### src/rtl/cpu_mem_reader.sv
// cpu_mem_reader: streams one length-prefixed CPU-memory packet to the UPDI frame builder.
// Define PKT_XOR_CHECK_EN to read and verify an XOR trailer byte after the payload.
module cpu_mem_reader #(
  parameter int DATA_WIDTH = 8,
  parameter int ADDR_WIDTH = 7,
  parameter int MAX_LEN = 64
) (
  input  logic                  clk0,
  input  logic                  rst0,
  input  logic                  start,
  input  logic [ADDR_WIDTH-1:0] start_addr,
  output logic                  busy,
  output logic                  done,
  output logic                  err,
  output logic [7:0]            pkt_len,
  output logic                  mem_csb0,
  output logic                  mem_web0,
  output logic [ADDR_WIDTH-1:0] mem_addr0,
  input  logic [DATA_WIDTH-1:0] mem_dout0,
  output logic [DATA_WIDTH-1:0] tx_data,
  output logic                  tx_valid,
  input  logic                  tx_ready,
  output logic                  tx_last
);
  typedef enum logic [3:0] {IDLE, HDR_REQ, HDR_WAIT, DAT_REQ, DAT_WAIT, OUT, CHK_REQ, CHK_WAIT, DONE} state_t;
  localparam logic [7:0] MAX_L = 8'(MAX_LEN);
  localparam logic [ADDR_WIDTH-1:0] ONE = ADDR_WIDTH'(1);
`ifdef PKT_XOR_CHECK_EN
  localparam state_t FINAL = CHK_REQ;
`else
  localparam state_t FINAL = DONE;
`endif
  state_t state_q, state_d;
  logic [ADDR_WIDTH-1:0] addr_q, addr_d;
  logic [DATA_WIDTH-1:0] data_q, data_d;
  logic [7:0] len_q, len_d, cnt_q, cnt_d;
  logic err_q, err_d;
  logic is_last, bad_len;
`ifdef PKT_XOR_CHECK_EN
  logic [DATA_WIDTH-1:0] x_q, x_d;
`endif
  assign is_last = cnt_q == len_q;
  assign bad_len = (8'(mem_dout0) == 8'd0) || (8'(mem_dout0) > MAX_L);
  always_ff @(posedge clk0) begin
    if (rst0) state_q <= IDLE;
    else state_q <= state_d;
  end
  always_ff @(posedge clk0) begin
    if (rst0) begin
      addr_q <= '0;
      data_q <= '0;
      len_q <= '0;
      cnt_q <= '0;
      err_q <= 1'b0;
`ifdef PKT_XOR_CHECK_EN
      x_q <= '0;
`endif
    end else begin
      addr_q <= addr_d;
      data_q <= data_d;
      len_q <= len_d;
      cnt_q <= cnt_d;
      err_q <= err_d;
`ifdef PKT_XOR_CHECK_EN
      x_q <= x_d;
`endif
    end
  end
  always_comb begin
    state_d = state_q;
    addr_d = addr_q;
    data_d = data_q;
    len_d = len_q;
    cnt_d = cnt_q;
    err_d = err_q;
`ifdef PKT_XOR_CHECK_EN
    x_d = x_q;
`endif
    case (state_q)
      IDLE: if (start) begin
        state_d = HDR_REQ;
        addr_d = start_addr;
      end
      HDR_REQ: state_d = HDR_WAIT;
      HDR_WAIT: begin
        len_d = 8'(mem_dout0);
        cnt_d = '0;
        err_d = bad_len;
        addr_d = addr_q + ONE;
        state_d = bad_len ? DONE : DAT_REQ;
`ifdef PKT_XOR_CHECK_EN
        x_d = '0;
`endif
      end
      DAT_REQ: state_d = DAT_WAIT;
      DAT_WAIT: begin
        data_d = mem_dout0;
        cnt_d = cnt_q + 8'd1;
        state_d = OUT;
`ifdef PKT_XOR_CHECK_EN
        x_d = x_q ^ mem_dout0;
`endif
      end
      OUT: if (tx_ready) begin
        addr_d = addr_q + ONE;
        state_d = is_last ? FINAL : DAT_REQ;
      end
`ifdef PKT_XOR_CHECK_EN
      CHK_REQ: state_d = CHK_WAIT;
      CHK_WAIT: begin
        err_d = mem_dout0 != x_q;
        state_d = DONE;
      end
`endif
      default: state_d = IDLE;
    endcase
  end
  always_comb begin
    busy = (state_q != IDLE) && (state_q != DONE);
    done = state_q == DONE;
    err = done && err_q;
    pkt_len = len_q;
    mem_csb0 = !(state_q inside {HDR_REQ, DAT_REQ, CHK_REQ});
    mem_web0 = 1'b1;
    mem_addr0 = addr_q;
    tx_data = data_q;
    tx_valid = state_q == OUT;
    tx_last = tx_valid && is_last;
  end
endmodule

### config.mk
export PLATFORM = ihp-sg13g2
export DESIGN_NAME = cpu_mem_reader
export DESIGN_NICKNAME = d
export VERILOG_FILES = /design/src/rtl/cpu_mem_reader.sv
export SDC_FILE = /design/constraint.sdc
export NUM_CORES = 1
export LEC_CHECK = 0
export ABC_AREA = 1
export BUFFER_PORTS_ARGS = -buffer_cell sg13g2_buf_2
export CORE_MARGIN = 20
export CORE_UTILIZATION = 35
export CTS_CLUSTER_DIAMETER = 100
export CTS_CLUSTER_SIZE = 6
export DETAILED_ROUTE_END_ITERATION = 12
export PLACE_DENSITY_LB_ADDON = 0.15
export SYNTH_ARGS = -nofsm -noshare
export SYNTH_HDL_FRONTEND = slang
export SYNTH_SLANG_ARGS = --single-unit
### constraint.sdc
create_clock -name clk0 -period 2.35 [get_ports clk0]
set_input_delay 0.1175 -clock clk0 [delete_from_list [all_inputs] [get_ports clk0]]
set_output_delay 0.1175 -clock clk0 [all_outputs]
set_load 0.01 [all_outputs]
==> metrics.md, run 1 <==
| Metric | Value |
|---|---|
| Outcome | complete, no violations |
| Power Density | 458.3 nW/um^2 |
| Max-slew headroom at the worst pin | between 80 and 90% |
| Fin crit share | about three fifths |
| Hold crit path type | in -> reg |
| Ant. Diodes | 0 |
| DRC viols | 0 |
| F_max | 706.2 MHz |
| Least-Margin Pin Slew | around 0.27 ns |
| Post-CTS Setup Bufs | 0 |
| WL final | 6799 um |
| Gpl congestion | between 0.5 and 0.6 |
| Post-CTS sizing | 0 |
| CP Data Arrival Time | roughly 1.5 ns |
| Min Tclk post-route | about 1.4 ns |
| Routed len/inst | about 20 um |
| Clk sinks | 36 |
| Setup TNS | 0 ns |
| Total power | ~0.002 W |
| Most numerous cell on the critical path | buf_1 |
| # rows | 25 |
| Die area | ~20,000 sq um |
| Fin nets | ~360 |
| Req. time, crit path | between 2 and 2.5 ns |
| Num ports | 49 |
| Clock Skew | around 0.0043 ns |
| Switch Pwr | between 0.0005 and 0.0006 W |
| Share of power burned in registers | approximately 54% |
| CP peak stage delay | roughly 0.21 ns |
| Vias per inst | 5.079 |
| Post-Synthesis Cells | 240 |
| Worst-path clk slew | roughly 0.040 ns |
| Hold_ws | 0.06973 ns |
| Sequential area share after synthesis | around half |
| Crit Reg-Reg Startpoint | state_q[0] |
| Final Core Density | 46.60% |
| CTS tree | done |
| Clock share of power | between 10% and 20% |
| Net Sw Frac | about 29% |
| Worst VDD drop | about 0.0055 V |
| Starting Density | a little under two fifths |
| Area Overhead vs Synth | 25.41% |
| Post-DRT Antenna Nets | 0 |
| Synthesized flop and latch total | 36 |
| Clk root buf | buf_4 |
| Critical-path top delay cell | dfrbpq_1 |
| Total gr overflow | 0 |
| CP bufs+invs | 3 |
| Critical Path Sink Type | flip-flop |
| H-tree levels | 3 |
| FF-to-FF End | tx_data[0] |
| Pint | 0.001430 W |
| Comb pwr share | 31.4% |
| WP depth | 8 |
| DR iter-0 viols | 61 |
| CP Cell Sequence | nor2_1 > nand2_1 > nor2_2 > buf_1 > buf_1 > buf_1 > o21ai_1 > a21oi_1 |
| Flop2flop setup slack | a little over 0.9 ns |
| Vias in the first global route | 1,788 |
| CTS buffer count | 9 |
| Crit-path max FO | 8 |
| Max Root-Sink Buffers | 2 |
| Clock latency on the worst-skew pair | 0.22 ns |
| Die Y | between 100 and 150 um |
| First-pass GRT wire length | roughly 11,000 um |
| RSZ-0062 raised after global routing | no |
| Synth Warn # | 1 |
| Initial antenna violation count | 0 |
| Core area | 9435 sq um |
| Tapcell Cnt | 0 |
| Final setup viols | 0 |
| Fin. max-slew vios | 0 |
| Final HPWL DP | 5513 um |
| Share of post-route cells with drive strength above 1 | 20.76% |
| Synth unique cells | 27 |
| GRT Overall Usage | roughly 4.9% |
| Largest net degree at the start of global routing | 9 |
| CP Class | reg -> reg |
| Hold Vio Cnt, Final | 0 |
| Setup crit start | state_q[0] |
| Vias | ~1,700 |
| CP delay by family, top | buffers and inverters |
| Worst setup path endpoint | tx_data[0] |
| IO Port Bufs | between 40 and 50 |
| Hold buffers post-CTS | 1 |
| Hold Crit Depth | 3 |
| Leak | approximately 330 nW |
| Cell Area, Synth | ~3500 sq um |
| Worst Reg-to-Reg Cells | 8 |
| Syn Area/Cell | 14.61 sq um |
| Die W | ~140 um |
| Max-fanout violation count | 0 |
| Maxcap violations | 0 |
| Startpoint Class | flip-flop |
| Initial DRT Pass Iterations | 4 |
==> kinds of logic (layout without fill, tap and decap cells) <==
group / count (synthesis) / in the layout / share of synthesized area [%]
AOI/OAI and AO/OA: 65 / 65 / 17.49
xor gates and xnor gates: 8 / 8 / 3.313
buffers and inverters: 31 / 97 / 5.331
DFF: 36 / 36 / 50.31
other: 1 / 37 / 0.2070
and+or+nand+nor: 99 / 99 / 23.34
==> flip-flops by register name (all words and copies together) (netlist names) <==
name / flops
tx_data: 8
mem_addr0: 7
pkt_len: 8
cnt_q: 8
state_q: 4
err_q: 1
==> cells in the mapped netlist <==
cell	n	area share, %
a21o_1	1	0.36
a21oi_1	33	8.5
a21oi_2	1	0.41
a221oi_1	2	0.83
a22oi_1	2	0.62
and2_1	1	0.26
buf_1	6	1.2
buf_2	1	0.26
dfrbpq_1	36	50
inv_1	22	3.4
inv_2	2	0.41
nand2_1	41	8.5
nand2_2	4	1.2
nand2b_1	5	1.3
nand2b_2	1	0.41
nand3_1	7	1.8
nand4_1	1	0.31
nor2_1	22	4.6
nor2_2	5	1.6
nor2b_1	6	1.6
nor2b_2	1	0.36
nor3_1	4	1.0
nor3_2	1	0.47
o21ai_1	26	6.7
tiehi	1	0.21
xnor2_1	4	1.7
xor2_1	4	1.7
==> placed cells by master, fill, tap and decap left out, drive strengths merged <==
cell type	count
and2	1
dlygate4sd3	1
a21oi	34
inv	28
o21ai	26
a21o	1
nand4	1
a221oi	2
xor2	4
nor3	5
nor2b	7
buf	68
a22oi	2
dfrbpq	36
tiehi	37
nand2	45
nand3	7
nand2b	6
nor2	27
xnor2	4
==> metal layers <==
layer / global-route usage (%) / wire length [um] / up-vias
Metal4: 0 / 80 / 0
Metal1: - / - / 981
Metal5: 0 / 0 / -
Metal2: 11.89 / 3536 / 739
Metal3: 8.243 / 3182 / 17
==> layout make-up <==
type,count,area (sq um)
Clock buffer,9,130.6
Clock inverter,4,21.77
Fill cell,596,5039
Inverter,24,134.3
Multi-Input combinational cell,172,1548
Sequential cell,36,1764
Tie cell,37,268.5
Timing Repair Buffer,60,529.8
==> per-stage QoR <==
stage	std cells	area, sq um	setup slack, ns
after CTS	342	4396	0.9287
after global placement	328	4228	1.021
after global routing	342	4396	0.7947
after detailed placement	328	4228	0.9490
final	342	4396	0.9341
after floorplan	276	3767	1.334
==> how the worst min path moves through the flow <==
stage                     slack, ns           from      endpoint
after floorplan                0.23  start_addr[0]  mem_addr0[0]
after CTS                      0.06  start_addr[0]  mem_addr0[0]
after detailed placement       0.25           rst0  mem_addr0[6]
after global placement         0.25           rst0  mem_addr0[6]
after global routing           0.05  start_addr[0]  mem_addr0[0]
final                          0.07  start_addr[0]  mem_addr0[0]
==> power groups by stage <==
| stage | sequential (W) | combinational [W] | clock (W) |
|---|---|---|---|
| 6_report | 0.00109 | 0.000633 | 0.000290 |
| 5_1_grt | 0.00110 | 0.000718 | 0.000326 |
| 4_1_cts | 0.00110 | 0.000648 | 0.000305 |
| 3_5_place_dp | 0.00111 | 0.000644 | 0 |
| 3_3_place_gp | 0.00110 | 0.000643 | 0 |
| 2_1_floorplan | 0.00111 | 0.000408 | 0 |
==> worst min-delay path: cells and delay by family <==
family | cells | cell delay, ns
compound gates | 1 | 0.05
simple gates | 1 | 0.03
buf+inv | 1 | 0.06
Power figures use the tool's default switching activity.
==> inputs of run 2 (changes only) <==
--- a/config.mk
+++ b/config.mk
@@ -5,7 +5,7 @@
 export SDC_FILE = /design/constraint.sdc
 export NUM_CORES = 1
 export LEC_CHECK = 0
-export ABC_AREA = 1
+export ABC_AREA = 0
 export BUFFER_PORTS_ARGS = -buffer_cell sg13g2_buf_2
 export CORE_MARGIN = 20
 export CORE_UTILIZATION = 35
==> constraint.sdc (replaced) <==
create_clock -name clk0 -period 1.29 [get_ports clk0]
set_input_delay 0.0645 -clock clk0 [delete_from_list [all_inputs] [get_ports clk0]]
set_output_delay 0.0645 -clock clk0 [all_outputs]
set_load 0.01 [all_outputs]
==> run 2 against run 1 <==
Against the previous run:
- cell area is 6.6% higher
- flip-flop and latch count is the same
- synthesized cell count is 5.0% higher
- sequential share of layout area is 2.5 points lower
==> metrics.md, run 2 <==
| Metric | Value |
|---|---|
| Clock share of power | 22.2% (+7.8 points) |
| Clk sinks | 36 (unchanged) |
| DRC viols | 0 (unchanged) |
| CP delay by family, top | simple AND/OR/NAND/NOR gates |
| Tapcell Cnt | 0 (unchanged) |
| Share of power burned in registers | 65.6% (+11 points) |
| Critical Path Sink Type | primary output |
| Fin nets | 369 (+2.8%) |
| Yosys top cell by area | dfrbpq_1 |
| Pint | 0.001956 W (+37%) |
| Clk root buf | buf_4 |
| Die W | 146.4 um (+4.5%) |
| CTS tree | done |
| CP Cell Sequence | xnor2_1 > nand4_1 > nor2_2 > nand2b_1 > inv_1 > buf_2 |
| Fillers | 712 (+19%) |
| Max Root-Sink Buffers | 2 (unchanged) |
| CP peak stage delay | 0.26 ns (+0.05 ns) |
| Leak | 392.3 nW (+20%) |
| Initial DRT Pass Iterations | 4 (unchanged) |
| Synth area leaders | dfrbpq_1, a21oi_1, nand2_1 |
| IO Port Bufs | 47 (unchanged) |
| CTS buffer count | 9 (unchanged) |
| DR iter-0 viols | 85 (+39%) |
| Maxcap violations | 0 (unchanged) |
| Most frequent cells in the layout | buf_2, a21oi_1, tiehi |
| Hold crit path type | in -> reg |
| Syn Area/Cell | 15.71 sq um (+7.6%) |
| Outcome | complete, no violations |
| Min Tclk post-route | about 1.2 ns |
| Worst VDD drop | 0.008675 V (+58%) |
| Count leader, synth | a21oi_1 |
| Total gr overflow | 0 (unchanged) |
| Vias per inst | 5.420 (+6.7%) |
| Cell Area, Synth | 3959 sq um (+13%) |
| Sequential area share after synthesis | 44.55% (-5.8 points) |
| Clock latency on the worst-skew pair | 0.23 ns (about the same) |
| Die area | 21,420 sq um (+9.2%) |
| CP Class | reg -> out |
| RSZ-0062 raised after global routing | no |
| # rows | 27 (+8.0%) |
| First-pass GRT wire length | 12,380 um (+16%) |
| Post-Synthesis Cells | 252 (+5.0%) |
| GRT Overall Usage | 5.132% (+0.21 points) |
| Yosys top cell area share | 44.55% (-5.8 points) |
| Critical-path top delay cell | dfrbpq_1 |
| Hold Crit Depth | 3 (unchanged) |
| Die Y | 146.4 um (+4.5%) |
| Synth top cells by count | a21oi_1, dfrbpq_1, nand2_1 |
| Fin crit share | 90.10% |
| CP Data Arrival Time | 1.10 ns (-0.41 ns) |
| WL final | 7838 um (+15%) |
| Synthesized flop and latch total | 36 (unchanged) |
| Area Overhead vs Synth | 18.42% |
| Largest net degree at the start of global routing | 9 (unchanged) |
| Starting Density | 36.57% (-0.59 points) |
| Req. time, crit path | 1.23 ns (-1.21 ns) |
| Startpoint Class | flip-flop |
| Switch Pwr | 0.0004781 W (-18%) |
| Setup TNS | 0 ns (unchanged) |
| Synth Warn # | 1 (unchanged) |
| Num ports | 49 (unchanged) |
| Vias | 1,908 (+9.8%) |
| WP depth | 6 (-2) |
| Share of post-route cells with drive strength above 1 | 20.74% (-0.022 points) |
| F_max | 860.4 MHz |
| Multi-input gate area | 1834 sq um (+19%) |
| H-tree levels | 3 (unchanged) |
| Final Core Density | 43.30% (-3.3 points) |
| Crit-path max FO | 7 (-1) |
| Routed len/inst | 22.27 um (+12%) |
| Synth unique cells | 34 (+26%) |
| Gpl congestion | 0.4965 (-3.4%) |
| Power Density | 519.3 nW/um^2 (+13%) |
| Max-fanout violation count | 0 (unchanged) |
| Worst-path clk slew | 0.04 ns (about the same) |
| Least-Margin Pin Slew | 0.2198 ns (-0.04754 ns) |
| Most common cell after layout, fill and taps aside | buf_2 |
| Post-DRT Antenna Nets | 0 (unchanged) |
| CP bufs+invs | 2 (-1) |
| Core area | 10,830 sq um (+15%) |
| Worst Reg-to-Reg Cells | 6 (-2) |
| Comb pwr share | 12.3% (-19 points) |
| Ant. Diodes | 0 (unchanged) |
| Max-slew headroom at the worst pin | 91.23% (+1.9 points) |
| Final setup viols | 0 (unchanged) |
| Net Sw Frac | 19.64% (-9.4 points) |
| Vias in the first global route | 2,011 (+12%) |
| Fin. max-slew vios | 0 (unchanged) |
| Final HPWL DP | 6128 um (+11%) |
| Initial antenna violation count | 0 (unchanged) |
| Main synth FF type | dfrbpq_1 |
| Area taken by flip-flops and latches | 1764 sq um (unchanged) |
| Hold Vio Cnt, Final | 0 (unchanged) |
| Clock Skew | 0.006911 ns (+0.002646 ns) |
[run 2: path summary, 6_finish.rpt]
check	start	endpoint	slack [ns]
max reg2reg	state_q[2]	mem_addr0[2]	0.16
max	cnt_q[1]	tx_last	0.13
min reg2reg	tx_data[2]	tx_data[2]	0.30
min	mem_dout0[5]	pkt_len[5]	0.03
[run 2: metrics by stage]
step	hold slack [ns]	power, W	area, sq um	std cells	setup slack (ns)
floorplan	0.1703	0.001828	4220	288	0.3005
global placement	0.2366	0.001906	4492	337	0.1490
detailed placement	0.2363	0.001906	4492	337	0.1267
CTS	0.01684	0.002452	4661	351	0.06263
global route	0.01231	0.002540	4688	352	0.01022
finish	0.02541	0.002435	4688	352	0.1277
[run 2: kinds of logic after synthesis]
group,Yosys count,share of synthesized area [%]
and+or+nand+nor,109,25.94
xor gates and xnor gates,8,2.933
buffers and inverters,28,9.029
other,1,0.1833
DFF,36,44.55
AOI/OAI and AO/OA,68,16.45
muxes,2,0.9166
[run 2: what timing repair did]
item / in CTS / in global routing
hold buffers: 1 / 0
setup endpoints to repair: 0 / 2
setup buffers: 0 / 1
hold endpoints to repair: 1 / 0
resized for setup: 0 / 1
[run 2: layout make-up]
| cell class | count | area share (%) |
|---|---|---|
| clock buffers | 9 | 2.786 |
| clock inverters | 4 | 0.4644 |
| inverters | 10 | 1.161 |
| multi-input cells | 187 | 39.13 |
| flip-flops and latches | 36 | 37.62 |
| tie cells | 37 | 5.728 |
| repair buffers | 69 | 13.12 |
[run 2: power by group through the flow]
stage	Sequential [W]	Clock, W	Combinational [W]
floorplan	0.00162	0	0.000208
global placement	0.00162	0	0.000290
detailed placement	0.00162	0	0.000290
CTS	0.00160	0.000562	0.000293
global route	0.00160	0.000606	0.000334
finish	0.00160	0.000540	0.000298
[run 2: tightest hold or removal path, stage by stage]
cell and delay, ns:
buf_2 0.07, nand2_1 0.03, a21oi_1 0.05
[run 2: routing by layer]
| layer | track usage [%] | routed length, um |
|---|---|---|
| Metal5 | 0 | 0 |
| Metal4 | 0 | 65 |
| Metal2 | 12.74 | 4205 |
| Metal3 | 8.321 | 3567 |
==> inputs of run 3 (changes only) <==
--- a/config.mk
+++ b/config.mk
@@ -10,9 +10,10 @@
 export CORE_MARGIN = 20
 export CORE_UTILIZATION = 35
 export CTS_CLUSTER_DIAMETER = 100
-export CTS_CLUSTER_SIZE = 6
+export CTS_CLUSTER_SIZE = 5
 export DETAILED_ROUTE_END_ITERATION = 12
 export PLACE_DENSITY_LB_ADDON = 0.15
+export SETUP_SLACK_MARGIN = 0.2
 export SYNTH_ARGS = -nofsm -noshare
 export SYNTH_HDL_FRONTEND = slang
 export SYNTH_SLANG_ARGS = --single-unit
==> run 3 against run 2 <==
Against the previous run:
- sequential power about the same
- clock skew up 0.0018 ns
- critical path depth up 2
- cell area up 10%
- fmax up 5.2%
- first-iteration DRC count up 51%
- wire length up 8.4%
- via count up 8.5%
- critical path type is now reg -> reg
- highest routed layer unchanged
==> metrics.md, run 3 (same netlist as run 2, synthesis figures left out) <==
| Metric | Value |
|---|---|
| Most common cell after layout, fill and taps aside | buf_2 |
| # rows | 27 (unchanged) |
| IO Port Bufs | 47 (unchanged) |
| CP peak stage delay | 0.22 ns (-0.04 ns) |
| Startpoint Class | flip-flop |
| WL final | 8497 um (+8.4%) |
| Power Density | 487.6 nW/um^2 (-6.1%) |
| Share of post-route cells with drive strength above 1 | 29.46% (+8.7 points) |
| Vias per inst | 5.349 (-1.3%) |
| Clk sinks | 36 (unchanged) |
| Worst VDD drop | 0.008468 V (-2.4%) |
| Multi-input gate area | 1883 sq um (+2.7%) |
| RSZ-0062 raised after global routing | yes |
| Area taken by flip-flops and latches | 1793 sq um (+1.6%) |
| Die W | 146.4 um (unchanged) |
| Post-Layout Inst Area | 5167 sq um (+10%) |
| First-pass GRT wire length | 12,680 um (+2.4%) |
| Final HPWL DP | 6128 um (unchanged) |
| Num ports | 49 (unchanged) |
| Crit-path max FO | 8 (+1) |
| Worst-path clk slew | 0.04 ns (about the same) |
| DR iter-0 viols | 128 (+51%) |
| Clk root buf | buf_4 |
| Post-DRT Antenna Nets | 0 (unchanged) |
| Die area | 21,420 sq um (unchanged) |
| Final Non-Filler Cells | 387 (+9.9%) |
| Clock latency on the worst-skew pair | 0.23 ns (about the same) |
| Gpl congestion | 0.4965 (unchanged) |
| Placed insts | 337 (unchanged) |
| CTS buffer count | 9 (unchanged) |
| Routed len/inst | 21.96 um (-1.4%) |
| CP Class | reg -> reg |
| Ant. Diodes | 0 (unchanged) |
| F_max | 904.8 MHz (+5.2%) |
| Initial antenna violation count | 0 (unchanged) |
| Metal4 Wirelength | 104 um (+60%) |
| Max Root-Sink Buffers | 2 (unchanged) |
| Fillers | 695 (-2.4%) |
| WL Metal3 | 3692 um (+3.5%) |
| Critical Path Sink Type | flip-flop |
| Die Y | 146.4 um (unchanged) |
| Fin. max-slew vios | 0 (unchanged) |
| Hold Vio Cnt, Final | 0 (unchanged) |
| Most frequent cells in the layout | buf_2, buf_1, a21oi_1, tiehi, nand2_1 |
| Least-Margin Pin Slew | 0.1899 ns (-0.02991 ns) |
| DRC viols | 0 (unchanged) |
| CP Data Arrival Time | 1.21 ns (+0.11 ns) |
| Core area | 10,830 sq um (unchanged) |
| CP Cell Sequence | buf_1 > nor3_2 > buf_1 > a22oi_1 > buf_8 > a21o_1 > a21oi_1 > nor2_1 |
| Area Overhead vs Synth | 30.52% |
| Vias | 2,070 (+8.5%) |
| Final Core Density | 47.73% (+4.4 points) |
| Largest net degree at the start of global routing | 9 (unchanged) |
| Max-slew headroom at the worst pin | 92.43% (+1.2 points) |
| Initial DRT Pass Iterations | 4 (unchanged) |
| Clock Skew | 0.008662 ns (+0.001751 ns) |
| CTS tree | done |
| Critical-path top delay cell | dfrbpq_2 |
| Final setup viols | 0 (unchanged) |
| GRT Overall Usage | 5.277% (+0.14 points) |
| Post-place setup slack | 0.1267 ns (unchanged) |
| Min Tclk post-route | 1.105 ns (-0.05712 ns) |
| Starting Density | 36.57% (unchanged) |
| Hold crit path type | in -> reg |
| Most numerous cell on the critical path | buf_1 |
| Tapcell Cnt | 0 (unchanged) |
| Fin nets | 404 (+9.5%) |
| Leak | 369.2 nW (-5.9%) |
| Req. time, crit path | 1.39 ns (+0.16 ns) |
| Vias in the first global route | 2,018 (+0.35%) |
| Max-fanout violation count | 0 (unchanged) |
| H-tree levels | 3 (unchanged) |
| Total gr overflow | 0 (unchanged) |
| Fin crit share | 85.67% (-4.4 points) |
| Outcome | complete, no violations |
| Setup TNS | 0 ns (unchanged) |
| Cell Area, Placed | 4492 sq um (unchanged) |
| Maxcap violations | 0 (unchanged) |
| Final WS setup | 0.1848 ns (+0.05712 ns) |
| Metal2 Wirelength | 4700 um (+12%) |
## run 3: changes by cell type in the layout (fill, tap and decap cells not counted), moves of 2 or more
cell | before | now
buf_1 | 18 | 40
dfrbpq_1 | 36 | 20
dfrbpq_2 | 0 | 16
buf_8 | 1 | 9
a21oi_1 | 41 | 37
a21oi_2 | 1 | 5
buf_2 | 49 | 53
nor2_1 | 13 | 11
nor2_2 | 1 | 3
nor3_1 | 6 | 4
nor3_2 | 7 | 9
## run 3: path summary, 6_finish.rpt
path | cells after the start | startpoint | to | slack, ns
max | 8 | state_q[1] | cnt_q[6] | 0.18
min | 3 | mem_dout0[5] | pkt_len[5] | 0.03
max reg2reg | 8 | state_q[1] | cnt_q[6] | 0.18
min reg2reg | 2 | tx_data[2] | tx_data[2] | 0.30
## run 3: layout make-up
cell class	count	share of cell area [%]
Multi-Input combinational cell	187	36.45
Clock inverter	4	0.4213
Sequential cell	36	34.69
Timing Repair Buffer	104	19.63
Clock buffer	9	2.528
Tie cell	37	5.197
Inverter	10	1.088
## run 3: power by group
part,switching (W),internal [W]
Sequential,0.0000290,0.00157
Combinational,0.000197,0.000176
Clock,0.000279,0.000265
## run 3: worst max-delay path, delay by kind of cell (launching register included)
kind / cells / cell delay [ns]
AND/OR/NAND/NOR: 2 / 0.18
AO/OA/AOI/OAI: 3 / 0.28
flip-flops: 1 / 0.22
buffers and inverters: 3 / 0.31
## run 3: metal layers
metal / part of all wire, % / vias up / track usage [%]
Metal1: - / 1118 / -
Metal4: 1.2 / 0 / 0
Metal3: 43 / 30 / 8.305
Metal5: 0 / - / 0
Metal2: 55 / 922 / 13.43
## run 3: timing repair
action	CTS	global route
hold buffers	1	0
setup buffers	4	32
resized for setup	10	36
pin swaps	5	26
endpoints found under the hold margin	1	0
endpoints found under the setup margin	23	37
## run 3: metrics by stage
stage / power (W) / hold slack, ns
floorplan: 0.001828 / 0.1703
global placement: 0.001906 / 0.2366
detailed placement: 0.001906 / 0.2363
CTS: 0.002469 / 0.01682
global route: 0.002626 / 0.01161
finish: 0.002520 / 0.02541
